<file path="config.mk">
export PLATFORM = ihp-sg13g2
export DESIGN_NAME = mips_multi_cycle
export DESIGN_NICKNAME = d
export VERILOG_FILES = /design/src/rtl/mips_multi_cycle.sv
export SDC_FILE = /design/constraint.sdc
export NUM_CORES = 1
export LEC_CHECK = 0
export BUFFER_PORTS_ARGS = -buffer_cell sg13g2_buf_2
export CORE_ASPECT_RATIO = 1.75
export CORE_MARGIN = 22
export CORE_UTILIZATION = 55
export DETAILED_ROUTE_END_ITERATION = 8
export PLACE_DENSITY = 0.8
export SYNTH_ARGS = -nofsm -noshare
export SYNTH_HDL_FRONTEND = slang
export SYNTH_SLANG_ARGS = --single-unit
</file>
<file path="constraint.sdc">
create_clock -name clk -period 1.75 [get_ports clk]
set_input_delay 0.0875 -clock clk [delete_from_list [all_inputs] [get_ports clk]]
set_output_delay 0.0875 -clock clk [all_outputs]
set_load 0.01 [all_outputs]
</file>
<file path="src/rtl/mips_multi_cycle.sv">
// mips_multi_cycle: parametrised multi-cycle 16-bit-ISA core (FETCH/DECODE/EXEC/MEM/WB)
// Ports:
//   clk, rst           clock (rising edge), synchronous active-high reset
//   o_imem_addr        instruction address (= pc); i_imem_rdata valid combinationally in FETCH
//   o_dmem_req/we/addr/wdata, i_dmem_rdata, i_dmem_ack   data memory req/ack handshake
//   i_dbg_sel, o_dbg_data   combinational register debug read
//   o_pc_out, o_alu_out     current pc, registered result of last EXEC
//   o_retire, o_halted      completion pulse (final cycle of each instruction), HALT state flag
module mips_multi_cycle #(
    parameter int DW   = 8,
    parameter int NREG = 4,
    parameter int PW   = 8,
    parameter int AW   = 3
) (
    input  logic          clk,
    input  logic          rst,
    output logic [PW-1:0] o_imem_addr,
    input  logic [15:0]   i_imem_rdata,
    output logic          o_dmem_req,
    output logic          o_dmem_we,
    output logic [AW-1:0] o_dmem_addr,
    output logic [DW-1:0] o_dmem_wdata,
    input  logic [DW-1:0] i_dmem_rdata,
    input  logic          i_dmem_ack,
    input  logic [3:0]    i_dbg_sel,
    output logic [DW-1:0] o_dbg_data,
    output logic [PW-1:0] o_pc_out,
    output logic [DW-1:0] o_alu_out,
    output logic          o_retire,
    output logic          o_halted
);
    localparam int RW = $clog2(NREG);

    typedef enum logic [2:0] {S_FETCH, S_DECODE, S_EXEC, S_MEM, S_WB, S_HALT} state_t;

    state_t        r_state, w_next;
    logic [PW-1:0] r_pc, w_pc_next;
    logic [15:0]   r_ir;
    logic [DW-1:0] r_a, r_b, r_d, r_alu, r_ld, w_alu, w_simm;
    logic [DW-1:0] r_regs [NREG];
    logic [3:0]    w_op;
    logic [RW-1:0] w_rd, w_rs, w_rt;
    logic          w_mem, w_no_wb, w_halt, w_unused;

    assign w_op    = r_ir[15:12];
    assign w_rd    = r_ir[8 +: RW];
    assign w_rs    = r_ir[4 +: RW];
    assign w_rt    = r_ir[0 +: RW];
    assign w_simm  = DW'($signed(r_ir[3:0]));
    assign w_mem   = (w_op == 4'h3) || (w_op == 4'h4);
    // JMP, BEQ and B..E finish in EXEC without a register write
    assign w_no_wb = (w_op == 4'h5) || (w_op == 4'h9) || (w_op >= 4'hB && w_op <= 4'hE);
    assign w_halt  = (w_op == 4'hF);
    assign w_unused = ^i_dbg_sel;

    assign w_pc_next = (w_op == 4'h5) ? PW'(r_ir[11:0]) :
                       (w_op == 4'h9 && r_d == r_a) ? r_pc + PW'(1) + PW'($signed(r_ir[3:0])) :
                       r_pc + PW'(1);

    always_comb begin
        w_alu = r_a + r_b;
        case (w_op)
            4'h1:             w_alu = r_a - r_b;
            4'h2, 4'h3, 4'h4: w_alu = r_a + w_simm;
            4'h6:             w_alu = r_a ^ r_b;
            4'h7:             w_alu = r_a | r_b;
            4'h8:             w_alu = r_a & r_b;
            4'hA:             w_alu = DW'($signed(r_a) < $signed(r_b));
            default:          w_alu = r_a + r_b;
        endcase
    end

    // FSM: state register
    always_ff @(posedge clk) begin
        if (rst) r_state <= S_FETCH;
        else     r_state <= w_next;
    end

    // FSM: next state
    always_comb begin
        w_next = r_state;
        case (r_state)
            S_FETCH:  w_next = S_DECODE;
            S_DECODE: w_next = S_EXEC;
            S_EXEC:   w_next = w_halt ? S_HALT : w_mem ? S_MEM : w_no_wb ? S_FETCH : S_WB;
            S_MEM:    w_next = !i_dmem_ack ? S_MEM : (w_op == 4'h3) ? S_WB : S_FETCH;
            S_WB:     w_next = S_FETCH;
            default:  w_next = S_HALT;
        endcase
    end

    // FSM: outputs; address/data come from registers so they hold steady through the wait
    always_comb begin
        o_dmem_req   = (r_state == S_MEM);
        o_dmem_we    = o_dmem_req && (w_op == 4'h4);
        o_dmem_addr  = r_alu[AW-1:0];
        o_dmem_wdata = r_d;
        o_halted     = (r_state == S_HALT);
        o_retire     = (r_state == S_WB) ||
                       (r_state == S_EXEC && w_no_wb) ||
                       (r_state == S_MEM && i_dmem_ack && w_op == 4'h4);
    end

    always_ff @(posedge clk) begin
        if (rst) begin
            r_pc  <= '0;
            r_ir  <= '0;
            r_a   <= '0;
            r_b   <= '0;
            r_d   <= '0;
            r_alu <= '0;
            r_ld  <= '0;
            for (int i = 0; i < NREG; i++) r_regs[i] <= DW'(i);
        end else begin
            case (r_state)
                S_FETCH: r_ir <= i_imem_rdata;
                S_DECODE: begin
                    r_a <= r_regs[w_rs];
                    r_b <= r_regs[w_rt];
                    r_d <= r_regs[w_rd];
                end
                S_EXEC: begin
                    r_alu <= w_alu;
                    if (w_no_wb) r_pc <= w_pc_next;
                end
                S_MEM: begin
                    if (i_dmem_ack) r_ld <= i_dmem_rdata;
                    if (i_dmem_ack && w_op == 4'h4) r_pc <= r_pc + PW'(1);
                end
                S_WB: begin
                    r_regs[w_rd] <= (w_op == 4'h3) ? r_ld : r_alu;
                    r_pc         <= r_pc + PW'(1);
                end
                default: ;
            endcase
        end
    end

    assign o_imem_addr = r_pc;
    assign o_pc_out    = r_pc;
    assign o_alu_out   = r_alu;
    assign o_dbg_data  = r_regs[i_dbg_sel[RW-1:0]];
endmodule
</file>
# Word-level counts from Yosys, hierarchy flattened
# Memory sizes are Yosys's and may differ from the RTL's. A register that Yosys moved wholly into a read port is not among the register bits.
# Cells that the tools add are included.
# word_totals
ff_bits,43
ramBits,32
in_bits,31
word_cells,75
n_memories,1
# memory_table
name,depth,width,rd,rd_ports_with_merged_regs,write_ports,line,text
r_regs,4,8,4,3,4,40,logic [DW-1:0] r_regs [NREG];
# op_classes
n_addsub,5
n_lt_le_gt_ge,3
n_eq_ne,19
mux,21
n_bitwise,3
reduce_logical,18
# ops
op,n
8-bit 2-to-1 mux,6
8-bit case mux with 6 select lines,1
8-bit adder,3
8-bit case mux with 3 select lines,1
4-bit by 3-bit equality test with 1-bit output (second input constant),4
4-bit equality test (second input constant),4
3-bit 2-to-1 mux,5
3-bit case mux with 5 select lines,1
8-bit by 1-bit adder with 8-bit output (second input constant),1
8-bit bitwise AND,1
4-bit by 2-bit equality test with 1-bit output (second input constant),2
8-bit equality test,1
8-bit less-than comparator,1
8-bit OR,1
8-bit OR reduction,1
8-bit subtractor,1
8-bit XOR,1
1-bit logical AND,7
3-bit by 2-bit equality test with 1-bit output (second input constant),2
3-bit equality test (second input constant),2
1-bit 2-to-1 mux,6
1-bit logical OR,5
4-bit by 1-bit equality test with 1-bit output (second input constant),1
4-bit >= comparator (second input constant),1
10 further kinds,10

# Longest topological paths before layout
# Gate-level depths: netlist of run 1.
# depth
ltp_word,7
mapped_depth,13
depth_no_buf,9

# Worst setup path before layout of run 1
# OpenSTA, ideal clock, no wires.
# synth_timing
kind,flip-flop to flip-flop
from,register r_ir[14]
to,register r_alu[7] (netlist: o_alu_out[7])
setup_time_ns,0.139
t_arrival_ns,1.555
slack_ns,0.056
path_stages_with_launch,12
path_buffers,2
path_cell_list,dfrbpq_1 -> buf_16 -> nor2b_2 -> a22oi_1 -> buf_4 -> a221oi_1 -> a221oi_1 -> o21ai_1 -> a21o_2 -> and3_1 -> o21ai_1 -> a221oi_1
# synth_via
elab_chain_cells,3
# synth_lines
element,line,text
"start, declared",38,logic [15:0] r_ir;
"start signal, assigned",116,S_FETCH: r_ir <= i_imem_rdata;
4-bit by 2-bit equality test with 1-bit output / 4-bit by 3-bit equality test with 1-bit output (equally long branches),62,case (w_op)
3-bit OR reduction,62,
8-bit case mux with 6 select lines *,62,
"end signal, assigned",123,r_alu <= w_alu;
"end, declared",39,"logic [DW-1:0] r_a, r_b, r_d, r_alu, r_ld, w_alu, w_simm;"
# Every way passes the cells marked *; elsewhere a longest branch is shown, timed or not.
# A chain may end at the register's enable or synchronous reset.

# Worst setup path after layout of run 1
# layout_timing
from,register r_ir[14]
to,register r_alu[6] (netlist: o_alu_out[6])
# Same word-level chain as after synthesis.

==> run summary, run 1 <==
The number of input and output port buffers inserted came out at 73. The critical path goes through nor2b_2, a22oi_1, buf_2, buf_4, mux2_2, nand2b_2, buf_1, buf_1, buf_1, nand4_1, nand4_1, mux2_1, nand2_1. The area share of the largest cell type after synthesis was 37.74%; the largest net degree at the start of global routing was 17. The clock reaches the later pin of the worst-skew pair after 300 ps.

Cell with the largest stage delay on the worst path: sg13g2_dfrbpq_2. The tapcell count was 0; the site row count was 52. The count of vias placed by the detailed router was 6851. The sequential element share of the synthesized area was 37.74%; the count of nets after finishing was 1110. For the count of mapped cells out of synthesis, the log shows 837. The checks that failed: fanout limit. Combinational logic is responsible for 18.9% of the overall power. The run gives 38670 um2 as the full die area. The part of the power in the clock network was 32.1%. Global routing finished with a remaining overflow of 0.

In the synthesized netlist the dominant register cell turns out to be sg13g2_dfrbpq_1. The run finished, with violations left. Most common cell after layout, fill and taps aside: sg13g2_nand2_1. The type of the setup path with the least slack was reg -> reg.

Routing usage on Metal4: 0.4858%. Setup violations remaining at the end of the flow were counted as 0. For the worst slew margin relative to its limit, the log shows 80.17%.

The mapped netlist covers 12590 um2. The top cell types in the final layout, fill and taps aside, are sg13g2_nand2_1 (132), sg13g2_buf_1 (110), sg13g2_tiehi (97), sg13g2_dfrbpq_1 (93), sg13g2_a21oi_1 (85). The fraction of the cycle the final worst path needs is 98.09%, and the total iterations of the first detailed-routing run is 5.

Clock tree synthesis inserted a total of 17 buffers. At the pin with the least slew margin, the transition time is 497.2 ps. The number of fill cells was 1102; the Metal2 track utilization from global routing was 29.79%. Dividing the detail-routed wire length by the instance count gives 26.20 um.

The worst setup path is launched from a flop. The path class of the tightest hold or removal check is in -> reg. The leakage dissipation was 526.5 nW; the worst hold-check slack was 127.4 ps.

Once the floorplan was initialized, standard cells occupied 56.08% of the core. The share of total power dissipated in sequential elements is 49.0%. After the first detailed-routing iteration, the DRC count stood at 518.

The top-level port count is 78. TritonCTS built the clock tree. VDD sags by at most 0.008630 V.

On the worst path, the slowest cell contributes a delay of 200 ps. The clock arrives with 7.301 ps of skew. Global routing consumed, on the Metal3 layer, 12.04% of the routing resources.

The number of different library cells used by synthesis comes to 33. Of all cell types, the one taking the most synthesized area is sg13g2_dfrbpq_1. In this run the remaining antenna-violating nets after routing total 0. The worst setup path is captured at a flop. Global routing used 10.06% of the available tracks.

The final critical path time including I/O delays and setup came out at 1717 ps. The power per standard cell area works out to 429.1 nW/um2. Across the run, the number of max-cap violations was 0. Along the worst path, the maximum fanout reaches 7. The count of state elements after synthesis was 97; the ratio of routed vias to standard cells was 6.274. The tools report the clock sink count as 97. The deepest clock path buffer count is 2. CTS built an H-tree with a depth of 4. The layout overhead on the synthesized area is 22.18%, and the count of yosys warnings during synthesis is 1. In this run switching power makes up 22.31% of total power. The logs give 1092 for the post-layout instance count excluding filler cells and 1.473 mW for the net switching power.

For this run, design rule violations remaining after detail routing come to 0. Setup repair after global routing could not meet its margin everywhere. For this run, the top clock speed supported by timing is 582.6 MHz. For the number of antenna violations at the first check in global routing, the log shows 0.

The family with the most delay on the worst path is buffers and inverters. The detailed placement HPWL was 21870 um. By area the synthesized netlist is led by sg13g2_dfrbpq_1 (38%), sg13g2_mux4_1 (9.7%), sg13g2_nand2_1 (7.7%), sg13g2_a21oi_1 (6.3%), sg13g2_buf_1 (4.5%).

The data arrival time of the critical path was 1910 ps; the global-route wire length before repair was 43020 um. The data required time at the worst endpoint came out at 1940 ps. The buffering stage count on the worst path with inverters included works out to 5. The logs give 0.5003 for the last weighted congestion value of the routability-driven placer and 28610 um for the total detailed-routing wirelength. The via count of the first global-routing pass is 6199, and the core area is 22460 um2.

The repair_antennas step left the layout with diodes totalling 0. Cell internal power was estimated by the tool at 5.128 mW. The max-slew violation total from the final report was 0; the number of hold violations in the final report was 0.

The number of max-fanout violations in the final report was 1; the overall die height was 244.2 um. Number of placed instances, taps included: 1030. Most numerous cell on the critical path: sg13g2_buf_1. In this run the horizontal extent of the chip is 158.4 um.

The clock transition time at the flip-flop clock pins of the worst setup and hold paths works out to 30 ps. Clock tree synthesis selected as its root buffer the cell sg13g2_buf_8. The global routing stage identified its most utilized layer as Metal2. Average size of a mapped cell: 15.04 um2. Of the cells placed in the final design, the portion with a size suffix greater than 1 is 11.36%.
-- synthesized netlist by cell type (12+ instances only) --
cell type	count
sg13g2_nand2_1	133
sg13g2_dfrbpq_1	97
sg13g2_a21oi_1	87
sg13g2_buf_1	78
sg13g2_o21ai_1	59
sg13g2_nor2_1	44
sg13g2_nand2b_1	41
sg13g2_xnor2_1	35
sg13g2_mux4_1	32
sg13g2_inv_1	29
sg13g2_nand3_1	21
sg13g2_a221oi_1	19
sg13g2_a22oi_1	19
sg13g2_mux2_1	19
sg13g2_nor2b_1	16
sg13g2_and2_1	13
sg13g2_a21o_1	12
sg13g2_nand3b_1	12
sg13g2_nor3_1	12
-- registers in the layout, indices dropped and copies added, names as in the netlist, 8 cells and up --
| name | flops |
|---|---|
| r_a | 8 |
| r_b | 8 |
| r_ir | 14 |
| r_ld | 8 |
| o_dmem_wdata | 8 |
| o_alu_out | 8 |
| o_imem_addr | 8 |
| r_regs | 32 |
-- cells by family (layout without fill, tap and decap cells) --
family | count (synthesis) | after routing | share of synthesized area, %
other | 1 | 97 | 0.05764
AND/OR/NAND/NOR | 325 | 325 | 21.69
AO/OA/AOI/OAI | 197 | 197 | 15.67
flip-flops | 97 | 97 | 37.74
XOR/XNOR | 43 | 43 | 4.957
buffers and inverters | 123 | 282 | 7.464
multiplexers | 51 | 51 | 12.42
-- power groups by stage --
stage	Clock, mW	Combinational (mW)	Sequential [mW]
floorplan	0	0.920	3.20
CTS	2.15	1.21	3.23
finish	2.12	1.25	3.23
detailed placement	0	1.16	3.26
global placement	0	1.14	3.25
global route	2.24	1.36	3.24
-- tightest hold or removal path, cell delays in order --
cell and delay (ps):
sg13g2_buf_2 70, sg13g2_and3_1 90, sg13g2_o21ai_1 90, sg13g2_a21oi_1 60
-- what timing repair did --
item                                    4_1_cts  5_1_grt
hold buffers                                 23        0
endpoints found under the setup margin        2       30
resized for setup                             2       16
pin swaps                                     4        8
setup buffers                                 4        3
hold endpoints to repair                     23        0
-- worst paths after layout --
check,from,end,slack [ps],cells past startpoint
setup / recovery,r_ir[14]$_SDFFE_PP0P_,o_alu_out[6]$_SDFFE_PP0P_,30,13
hold / removal,i_dmem_ack,r_state[2]$_SDFF_PP0_,130,4
setup reg to reg,r_ir[14]$_SDFFE_PP0P_,o_alu_out[6]$_SDFFE_PP0P_,30,13
hold reg to reg,r_ir[7]$_SDFFE_PP0P_,r_ir[7]$_SDFFE_PP0P_,310,2
-- per-layer routing --
| metal | part of all wire [%] | wire, um |
|---|---|---|
| Metal5 | 0.098 | 28 |
| Metal3 | 35 | 10050 |
| Metal4 | 8.7 | 2493 |
| Metal2 | 56 | 16040 |
-- cell type report --
| cell class | instances | area, um2 | area share (%) |
|---|---|---|---|
| clock buffers | 17 | 749.3 | 4.871 |
| clock inverters | 15 | 81.65 | 0.5307 |
| inverters | 30 | 166.9 | 1.085 |
| multi-input cells | 616 | 6935 | 45.08 |
| flip-flops and latches | 97 | 4759 | 30.94 |
| tie cells | 97 | 704.0 | 4.576 |
| repair buffers | 220 | 1989 | 12.93 |
-- per-stage QoR --
step,setup slack [ps],total power [mW],area [um2],setup TNS [ps],util [%]
final,33.50,6.602,15380,0,68.51
after CTS,4.220,6.594,15310,0,68.17
after floorplan,56.41,4.119,13290,0,-
after global placement,31.67,4.396,14060,0,62.63
after global routing,-63.41,6.835,15380,-76.55,68.51
after detailed placement,-33.07,4.416,14060,-35.30,62.63
Power figures use the tool's default switching activity.
==> inputs of run 2 (changes only) <==
--- a/config.mk
+++ b/config.mk
@@ -12,4 +12,5 @@
 export DETAILED_ROUTE_END_ITERATION = 8
 export PLACE_DENSITY = 0.8
+export RECOVER_POWER = 25
 export SYNTH_ARGS = -nofsm -noshare
 export SYNTH_HDL_FRONTEND = slang
==> constraint.sdc (replaced) <==
create_clock -name clk -period 1.75 [get_ports clk]
set_input_delay 0.0875 -clock clk [delete_from_list [all_inputs] [get_ports clk]]
set_output_delay 0.0875 -clock clk [all_outputs]
set_load 0.05 [all_outputs]
==> run 2 against run 1 <==
  * The run ends with fanout limit, setup timing unresolved
  * Worst setup slack got worse by 110 ps
  * Global-route usage up 0.38 points
  * Total power rose by 0.61%
  * Cell count shrank 0.27%
  * Clock power about the same
  * Combinational power increased by 4%
  * Register-to-register slack got worse by 110 ps
  * Maximum frequency shrank 6.2%
  * Via count hardly changed
  * Non-clock buffer count shrank 3
  * Largest cell class unchanged
  * Highest routed layer is now Metal4
==> run summary, run 2 (synthesized netlist as in run 1, its figures left out) <==
The run finished, with violations left. The checks that failed: fanout limit, setup timing. The via count of the first global-routing pass is 6329 (+2.1%), and the total detailed-routing wirelength is 29120 um (+1.8%). The largest registers in the layout are r_regs (32), r_ir (14). The startpoint identified for the worst hold timing path is i_dmem_ack. The tools report the total iterations of the first detailed-routing run as 5 (unchanged). The worst hold path belongs to the class in -> reg. The final critical path time including I/O delays and setup was 1830 ps (+113.2 ps). The power per standard cell area came out at 434.8 nW/um2 (+1.3%).

For the number of placed instances, taps included, the log shows 1028 (-0.19%). The slack of the critical path is -79.72 ps (-113.2 ps), and the count of nets after finishing is 1107 (-0.27%). The site row count is 52 (unchanged). The run gives 0 (unchanged) as the remaining routing DRC violations. Setup repair after global routing could not meet its margin everywhere. The tree is rooted in a sg13g2_buf_8. For the last weighted congestion value of the routability-driven placer, the log shows 0.5054 (+1.0%). The number of nets with antenna violations after detailed routing is 0 (unchanged), and the number of H-tree levels is 4 (unchanged).

For the leakage dissipation, the log shows 530.2 nW (+0.71%). The number of input and output port buffers inserted came out at 73 (unchanged). The clock transition time at the flip-flop clock pins of the worst setup and hold paths was 30 ps (about the same). For the global-route wire length before repair, the log shows 44800 um (+4.1%). The number of instances on the worst hold path came out at 4 (unchanged). For hold timing, the worst endpoint is r_state[0]$_SDFF_PP0_. For the full die area, the log shows 38670 um2 (unchanged). The total CTS buffers was 17 (unchanged). The logs give 0 (unchanged) for the max-slew violation total from the final report and 22120 um (+1.1%) for the detailed placement HPWL. The logs give 10.45% (+0.38 points) for the aggregate global-route resource usage and 97 (unchanged) for the clock sink count. The logs give 14030 um2 (-0.27%) for the post-place instance area and 6845 (-0.088%) for the count of vias placed by the detailed router.

The run gives 0 (unchanged) as the number of antenna violations at the first check in global routing. Starting utilization of the core area: 56.08% (unchanged). The worst setup path is captured at a flop.

The wire length per cell after detailed routing is 26.74 um (+2.1%). Number of max-fanout violations in the final report: 1 (unchanged). The clock latency at the later pin of the worst-skew pair is 300 ps (about the same), and the floorplan die width is 158.4 um (unchanged).

The top-level port count came out at 78 (unchanged). The worst reg2reg path depth works out to 11 (-2). The share of cells above drive strength 1 works out to 8.081% (-3.3 points).

The library cell used most frequently in the layout, excluding fill and tap cells, is sg13g2_buf_1. The number of violations reported at the end of detailed-routing iteration 0 is 635 (+23%). Worst slew margin relative to its limit: 80.77% (+0.60 points). The largest net degree at the start of global routing is 17 (unchanged).

The logs give 0 (unchanged) for the number of hold violations in the final report and 1980 ps (+70 ps) for the data arrival time of the critical path. Tapcell count: 0 (unchanged). For the number of fill cells, the log shows 1111 (+0.82%).

The endpoint of the lowest-slack register-to-register path is o_alu_out[7]$_SDFFE_PP0P_. TritonCTS built the clock tree. The largest register by flop count is r_regs. The sum of overflow across all layers after global routing was 0 (unchanged); the max-capacitance violation count was 0 (unchanged).

Fraction of the cycle the final worst path needs: 104.6% (+6.5 points). The worst setup path is launched from a flop. The deepest clock path buffer count is 2 (unchanged).

The critical path is of the reg -> reg type. The number of flip-flops under the largest register name came out at 32 (unchanged). The overall die height is 244.2 um (unchanged). The fmax is 546.5 MHz (-6.2%), and the maximum VDD drop is 0.008175 V (-5.3%).

The post-layout instance count excluding filler cells came out at 1089 (-0.27%). The worst-margin pin slew came out at 482.1 ps (-15.07 ps). For the number of endpoints failing setup at the final stage, the log shows 4 (+4).

The ratio of routed vias to standard cells was 6.286 (+0.19%); the maximum net fanout on the critical path was 5 (-2). The worst register-to-register path begins at r_ir[13]$_SDFFE_PP0P_. Core area: 22460 um2 (unchanged). The library cells used most frequently in the layout, excluding fill and tap cells, are sg13g2_buf_1 (139), sg13g2_nand2_1 (133), sg13g2_tiehi (97), sg13g2_dfrbpq_1 (95), sg13g2_a21oi_1 (84).

The clock skew is 11.74 ps (+4.440 ps). Reg-to-reg setup timing slack: -80 ps (-110 ps). Compared with the post-synthesis result, the final layout area differs by 21.33%. The tools report the final cell area excluding filler cells as 15280 um2 (-0.70%). The data required time at the worst endpoint was 1900 ps (-40 ps); the number of antenna cells inserted was 0 (unchanged).
run 2: worst max-delay path, cell delays in order (launching register included):
cell	delay, ps
sg13g2_dfrbpq_1	210
sg13g2_nor2b_2	130
sg13g2_a22oi_1	90
sg13g2_buf_2	120
sg13g2_a221oi_1	210
sg13g2_a221oi_1	80
sg13g2_buf_2	110
sg13g2_o21ai_1	180
sg13g2_a21o_2	180
sg13g2_and3_1	130
sg13g2_o21ai_1	80
sg13g2_a221oi_1	160
run 2: how the worst max path moves through the flow:
stage	depth (start not counted)	end	from
after floorplan	11	o_imem_addr[5]$_SDFFE_PP0P_	o_imem_addr[1]$_SDFFE_PP0P_
after global placement	10	o_alu_out[7]$_SDFFE_PP0P_	r_ir[14]$_SDFFE_PP0P_
after detailed placement	10	o_alu_out[7]$_SDFFE_PP0P_	r_ir[14]$_SDFFE_PP0P_
after CTS	11	o_alu_out[7]$_SDFFE_PP0P_	r_ir[13]$_SDFFE_PP0P_
after global routing	12	o_alu_out[7]$_SDFFE_PP0P_	r_ir[14]$_SDFFE_PP0P_
final	11	o_alu_out[7]$_SDFFE_PP0P_	r_ir[13]$_SDFFE_PP0P_
run 2: power by group:
part,internal [mW],switching (mW)
sequential,3.14,0.0891
clock,1.39,0.720
combinational,0.581,0.720
run 2: layout make-up:
class	count	area, um2	share of cell area [%]
clock buffer	17	749.3	4.905
clock inverter	15	81.65	0.5344
inverter	30	166.9	1.093
multi-input combinational	616	6927	45.34
sequential	97	4756	31.13
tie	97	704.0	4.608
timing repair buffer	217	1892	12.39
run 2: stage by stage:
step | utilization, % | setup TNS, ps | power (mW) | setup WS [ps] | hold WS [ps]
2_1_floorplan | - | 0 | 4.197 | 6.428 | 193.3
5_1_grt | 68.03 | -595.8 | 6.874 | -175.4 | 121.9
6_report | 68.03 | -155.1 | 6.642 | -79.72 | 135.0
3_3_place_gp | 62.46 | -53.34 | 4.476 | -36.21 | 258.5
4_1_cts | 67.95 | 0 | 6.657 | 0.9068 | 114.4
3_5_place_dp | 62.46 | -234.5 | 4.493 | -107.2 | 260.2
run 2: timing repair:
action	CTS	global route
setup endpoints to repair	4	25
resized for setup	4	14
pin swaps	6	13
hold endpoints to repair	22	0
setup buffers	4	3
hold buffers	22	0
run 2: layer usage:
layer | track usage, % | wire length (um) | vias up
Metal3 | 12.23 | 9873 | 400
Metal2 | 31.07 | 16340 | 3063
Metal5 | 0 | 0 | -
Metal1 | - | - | 3382
Metal4 | 0.6872 | 2908 | 0
==> inputs of run 3 (changes only) <==
- CORE_UTILIZATION: 55 -> 47
- PLACE_DENSITY: 0.8 -> 0.7
==> run 3 against run 2 <==
  * The run ends with fanout limit unresolved
  * Combinational power about the same
  * Core utilization is 11 points lower
  * Largest power group unchanged
  * Global-route usage shrank 1.8 points
  * Critical endpoint unchanged
  * Clock skew is 3.4 ps lower
  * Highest routed layer unchanged
  * Non-clock buffer count decreased by 3
  * Worst hold slack worse by 17 ps
  * Cell count fell by 0.28%
  * Clock power is essentially flat
  * Final area about the same
==> run summary, run 3 (synthesized netlist as in run 1, its figures left out) <==
The class of the worst hold path was in -> reg. For the number of fill cells, the log shows 1543 (+39%). The run gives 1900 ps (about the same) as the data required time at the worst endpoint. The final reports fail on fanout limit. The wire length per cell after detailed routing is 25.76 um (-3.7%), and the site row count is 57 (+9.6%). TritonCTS built the clock tree. The setup TNS was 0 ps (+155.1 ps).

The run gives 6518 (-4.8%) as the count of vias placed by the detailed router. The category of the worst setup path launch point was a flop. The tools report the full die area as 43700 um2 (+13%). The max-slew violation total from the final report is 0 (unchanged), and the number of input and output port buffers inserted is 73 (unchanged). The number of nets with antenna violations after detailed routing was 0 (unchanged); the last weighted congestion value of the routability-driven placer was 0.5074 (+0.40%).

The max-capacitance violation count is 0 (unchanged), and the floorplan die width is 167.7 um (+5.9%). The number of H-tree levels is 4 (unchanged). The remaining routing DRC violations came out at 0 (unchanged). The maximum net fanout on the critical path is 7 (+2), and the data arrival time of the critical path is 1840 ps (-140 ps). The tools report the sum of overflow across all layers after global routing as 0 (unchanged). The clock transition time at the flip-flop clock pins of the worst setup and hold paths was 30 ps (about the same). The number of max-fanout violations in the final report is 1 (unchanged), and the largest net degree at the start of global routing is 17 (unchanged).

Critical path capture point type: a flop. The fraction of the cycle the final worst path needs works out to 96.11% (-8.4 points). The power per standard cell area was 434.3 nW/um2 (-0.11%). The critical path is of the reg -> reg type.

Leaving out fill and tap cells, the most frequent cell in the layout is sg13g2_nand2_1. The via count of the first global-routing pass is 6058 (-4.3%), and the detailed placement HPWL is 22340 um (+0.98%). The logs give 6.632 mW (-0.16%) for the overall power of the completed layout and 594.5 MHz (+8.8%) for the fmax. The flow ran to the end, but the final reports show violations. The core area was 26580 um2 (+18%).

The top-level port count was 78 (unchanged); the number of flip-flops under the largest register name was 32 (unchanged). The number of antenna violations at the first check in global routing was 0 (unchanged); the number of hold violations in the final report was 0 (unchanged). The tree is rooted in a sg13g2_buf_8. The total iterations of the first detailed-routing run is 4 (-1), and the global-route wire length before repair is 42530 um (-5.1%).

For the post-layout utilization of the core, the log shows 57.45% (-11 points). The number of violations reported at the end of detailed-routing iteration 0 was 406 (-36%); the layout overhead on the synthesized area was 21.27% (about the same). The share of cells above drive strength 1 was 8.287% (+0.21 points); the post-layout instance count excluding filler cells was 1086 (-0.28%). The logs give 1104 (-0.27%) for the count of nets after finishing and 300 ps (about the same) for the clock latency at the later pin of the worst-skew pair.

Counting flops per register, the top entry is r_regs. The total CTS buffers was 17 (unchanged); the post-place instance area was 14060 um2 (+0.23%). The aggregate global-route resource usage came out at 8.604% (-1.8 points). The ratio of routed vias to standard cells is 6.002 (-4.5%).

The tools report the number of placed instances, taps included as 1029 (+0.097%). The run gives 2 (unchanged) as the deepest clock path buffer count. The logs give 15270 um2 (about the same) for the final cell area excluding filler cells and 0 (-4) for the number of endpoints failing setup at the final stage.

The tools report the total detailed-routing wirelength as 27980 um (-3.9%). Setup repair after global routing could not meet its margin everywhere. The tapcell count was 0 (unchanged). The leakage dissipation was 768.5 nW (+45%).

The worst-margin pin slew was 470.0 ps (-12.11 ps). The run gives 81.26% (+0.48 points) as the worst slew margin relative to its limit. The library cells used most frequently in the layout, excluding fill and tap cells, are sg13g2_nand2_1 (133), sg13g2_buf_1 (132), sg13g2_tiehi (97), sg13g2_dfrbpq_1 (93), sg13g2_a21oi_1 (85).

The overall die height was 260.5 um (+6.7%). In the final layout, the registers with the most flip-flops are r_regs (32), r_ir (14). For the starting utilization of the core area, the log shows 47.38% (-8.7 points). The clock skew is 8.327 ps (-3.415 ps), and the final critical path time including I/O delays and setup is 1682 ps (-147.7 ps). Number of antenna cells inserted: 0 (unchanged).

The clock sink count was 97 (unchanged). For the maximum VDD drop, the log shows 0.01163 V (+42%).
[run 3: cell count changes in the layout (fill, tap and decap cells not counted), moves of 2 or more]
| cell | delta |
|---|---|
| sg13g2_buf_1 | -7 |
| sg13g2_dfrbpq_2 | +2 |
| sg13g2_dfrbpq_1 | -2 |
| sg13g2_buf_2 | +3 |
[run 3: per-stage QoR]
step,setup slack [ps],hold slack [ps]
4_1_cts,2.752,101.5
6_report,68.01,118.1
5_1_grt,-59.61,133.2
3_5_place_dp,18.71,263.5
2_1_floorplan,6.428,193.3
3_3_place_gp,53.58,259.3
[run 3: path summary, 6_finish.rpt]
check                        start                   endpoint  slack [ps]  cells after the start
min reg2reg   r_ir[7]$_SDFFE_PP0P_       r_ir[7]$_SDFFE_PP0P_         300                      2
max          r_ir[14]$_SDFFE_PP0P_  o_alu_out[7]$_SDFFE_PP0P_          70                     12
max reg2reg  r_ir[14]$_SDFFE_PP0P_  o_alu_out[7]$_SDFFE_PP0P_          70                     12
min                     i_dmem_ack      r_state[2]$_SDFF_PP0_         120                      4
[run 3: what timing repair did]
| action | 4_1_cts | 5_1_grt |
|---|---|---|
| hold buffers | 23 | 0 |
| resized for setup | 2 | 11 |
| endpoints found under the hold margin | 25 | 0 |
| setup buffers | 0 | 2 |
| pin swaps | 0 | 9 |
| setup endpoints to repair | 1 | 7 |
[run 3: worst max-delay path: stages (launching register included)]
cell and delay [ps]:
sg13g2_dfrbpq_2 200, sg13g2_buf_4 120, sg13g2_nand2b_1 80, sg13g2_o21ai_1 70, sg13g2_buf_2 100, sg13g2_a221oi_1 180, sg13g2_a221oi_1 100, sg13g2_o21ai_1 120
sg13g2_buf_2 130, sg13g2_a21o_2 130, sg13g2_and3_1 120, sg13g2_o21ai_1 70, sg13g2_a221oi_1 130
[run 3: per-layer routing]
metal | up-vias | wire length [um] | track usage (%)
Metal5 | - | 0 | 0
Metal4 | 0 | 1636 | 0.04100
Metal3 | 219 | 9928 | 10.48
Metal2 | 2933 | 16410 | 25.69
Metal1 | 3366 | - | -
[run 3: final cells by class]
| cell class | instances | area [um2] | area share, % |
|---|---|---|---|
| repair buffers | 214 | 1885 | 12.35 |
| clock inverters | 15 | 81.65 | 0.5347 |
| clock buffers | 17 | 749.3 | 4.907 |
| flip-flops and latches | 97 | 4759 | 31.17 |
| multi-input cells | 616 | 6926 | 45.35 |
| tie cells | 97 | 704.0 | 4.610 |
| inverters | 30 | 165.1 | 1.081 |
[run 3: where the power goes]
group	switching, mW	internal (mW)
clock	0.714	1.39
sequential	0.0908	3.14
combinational	0.710	0.583
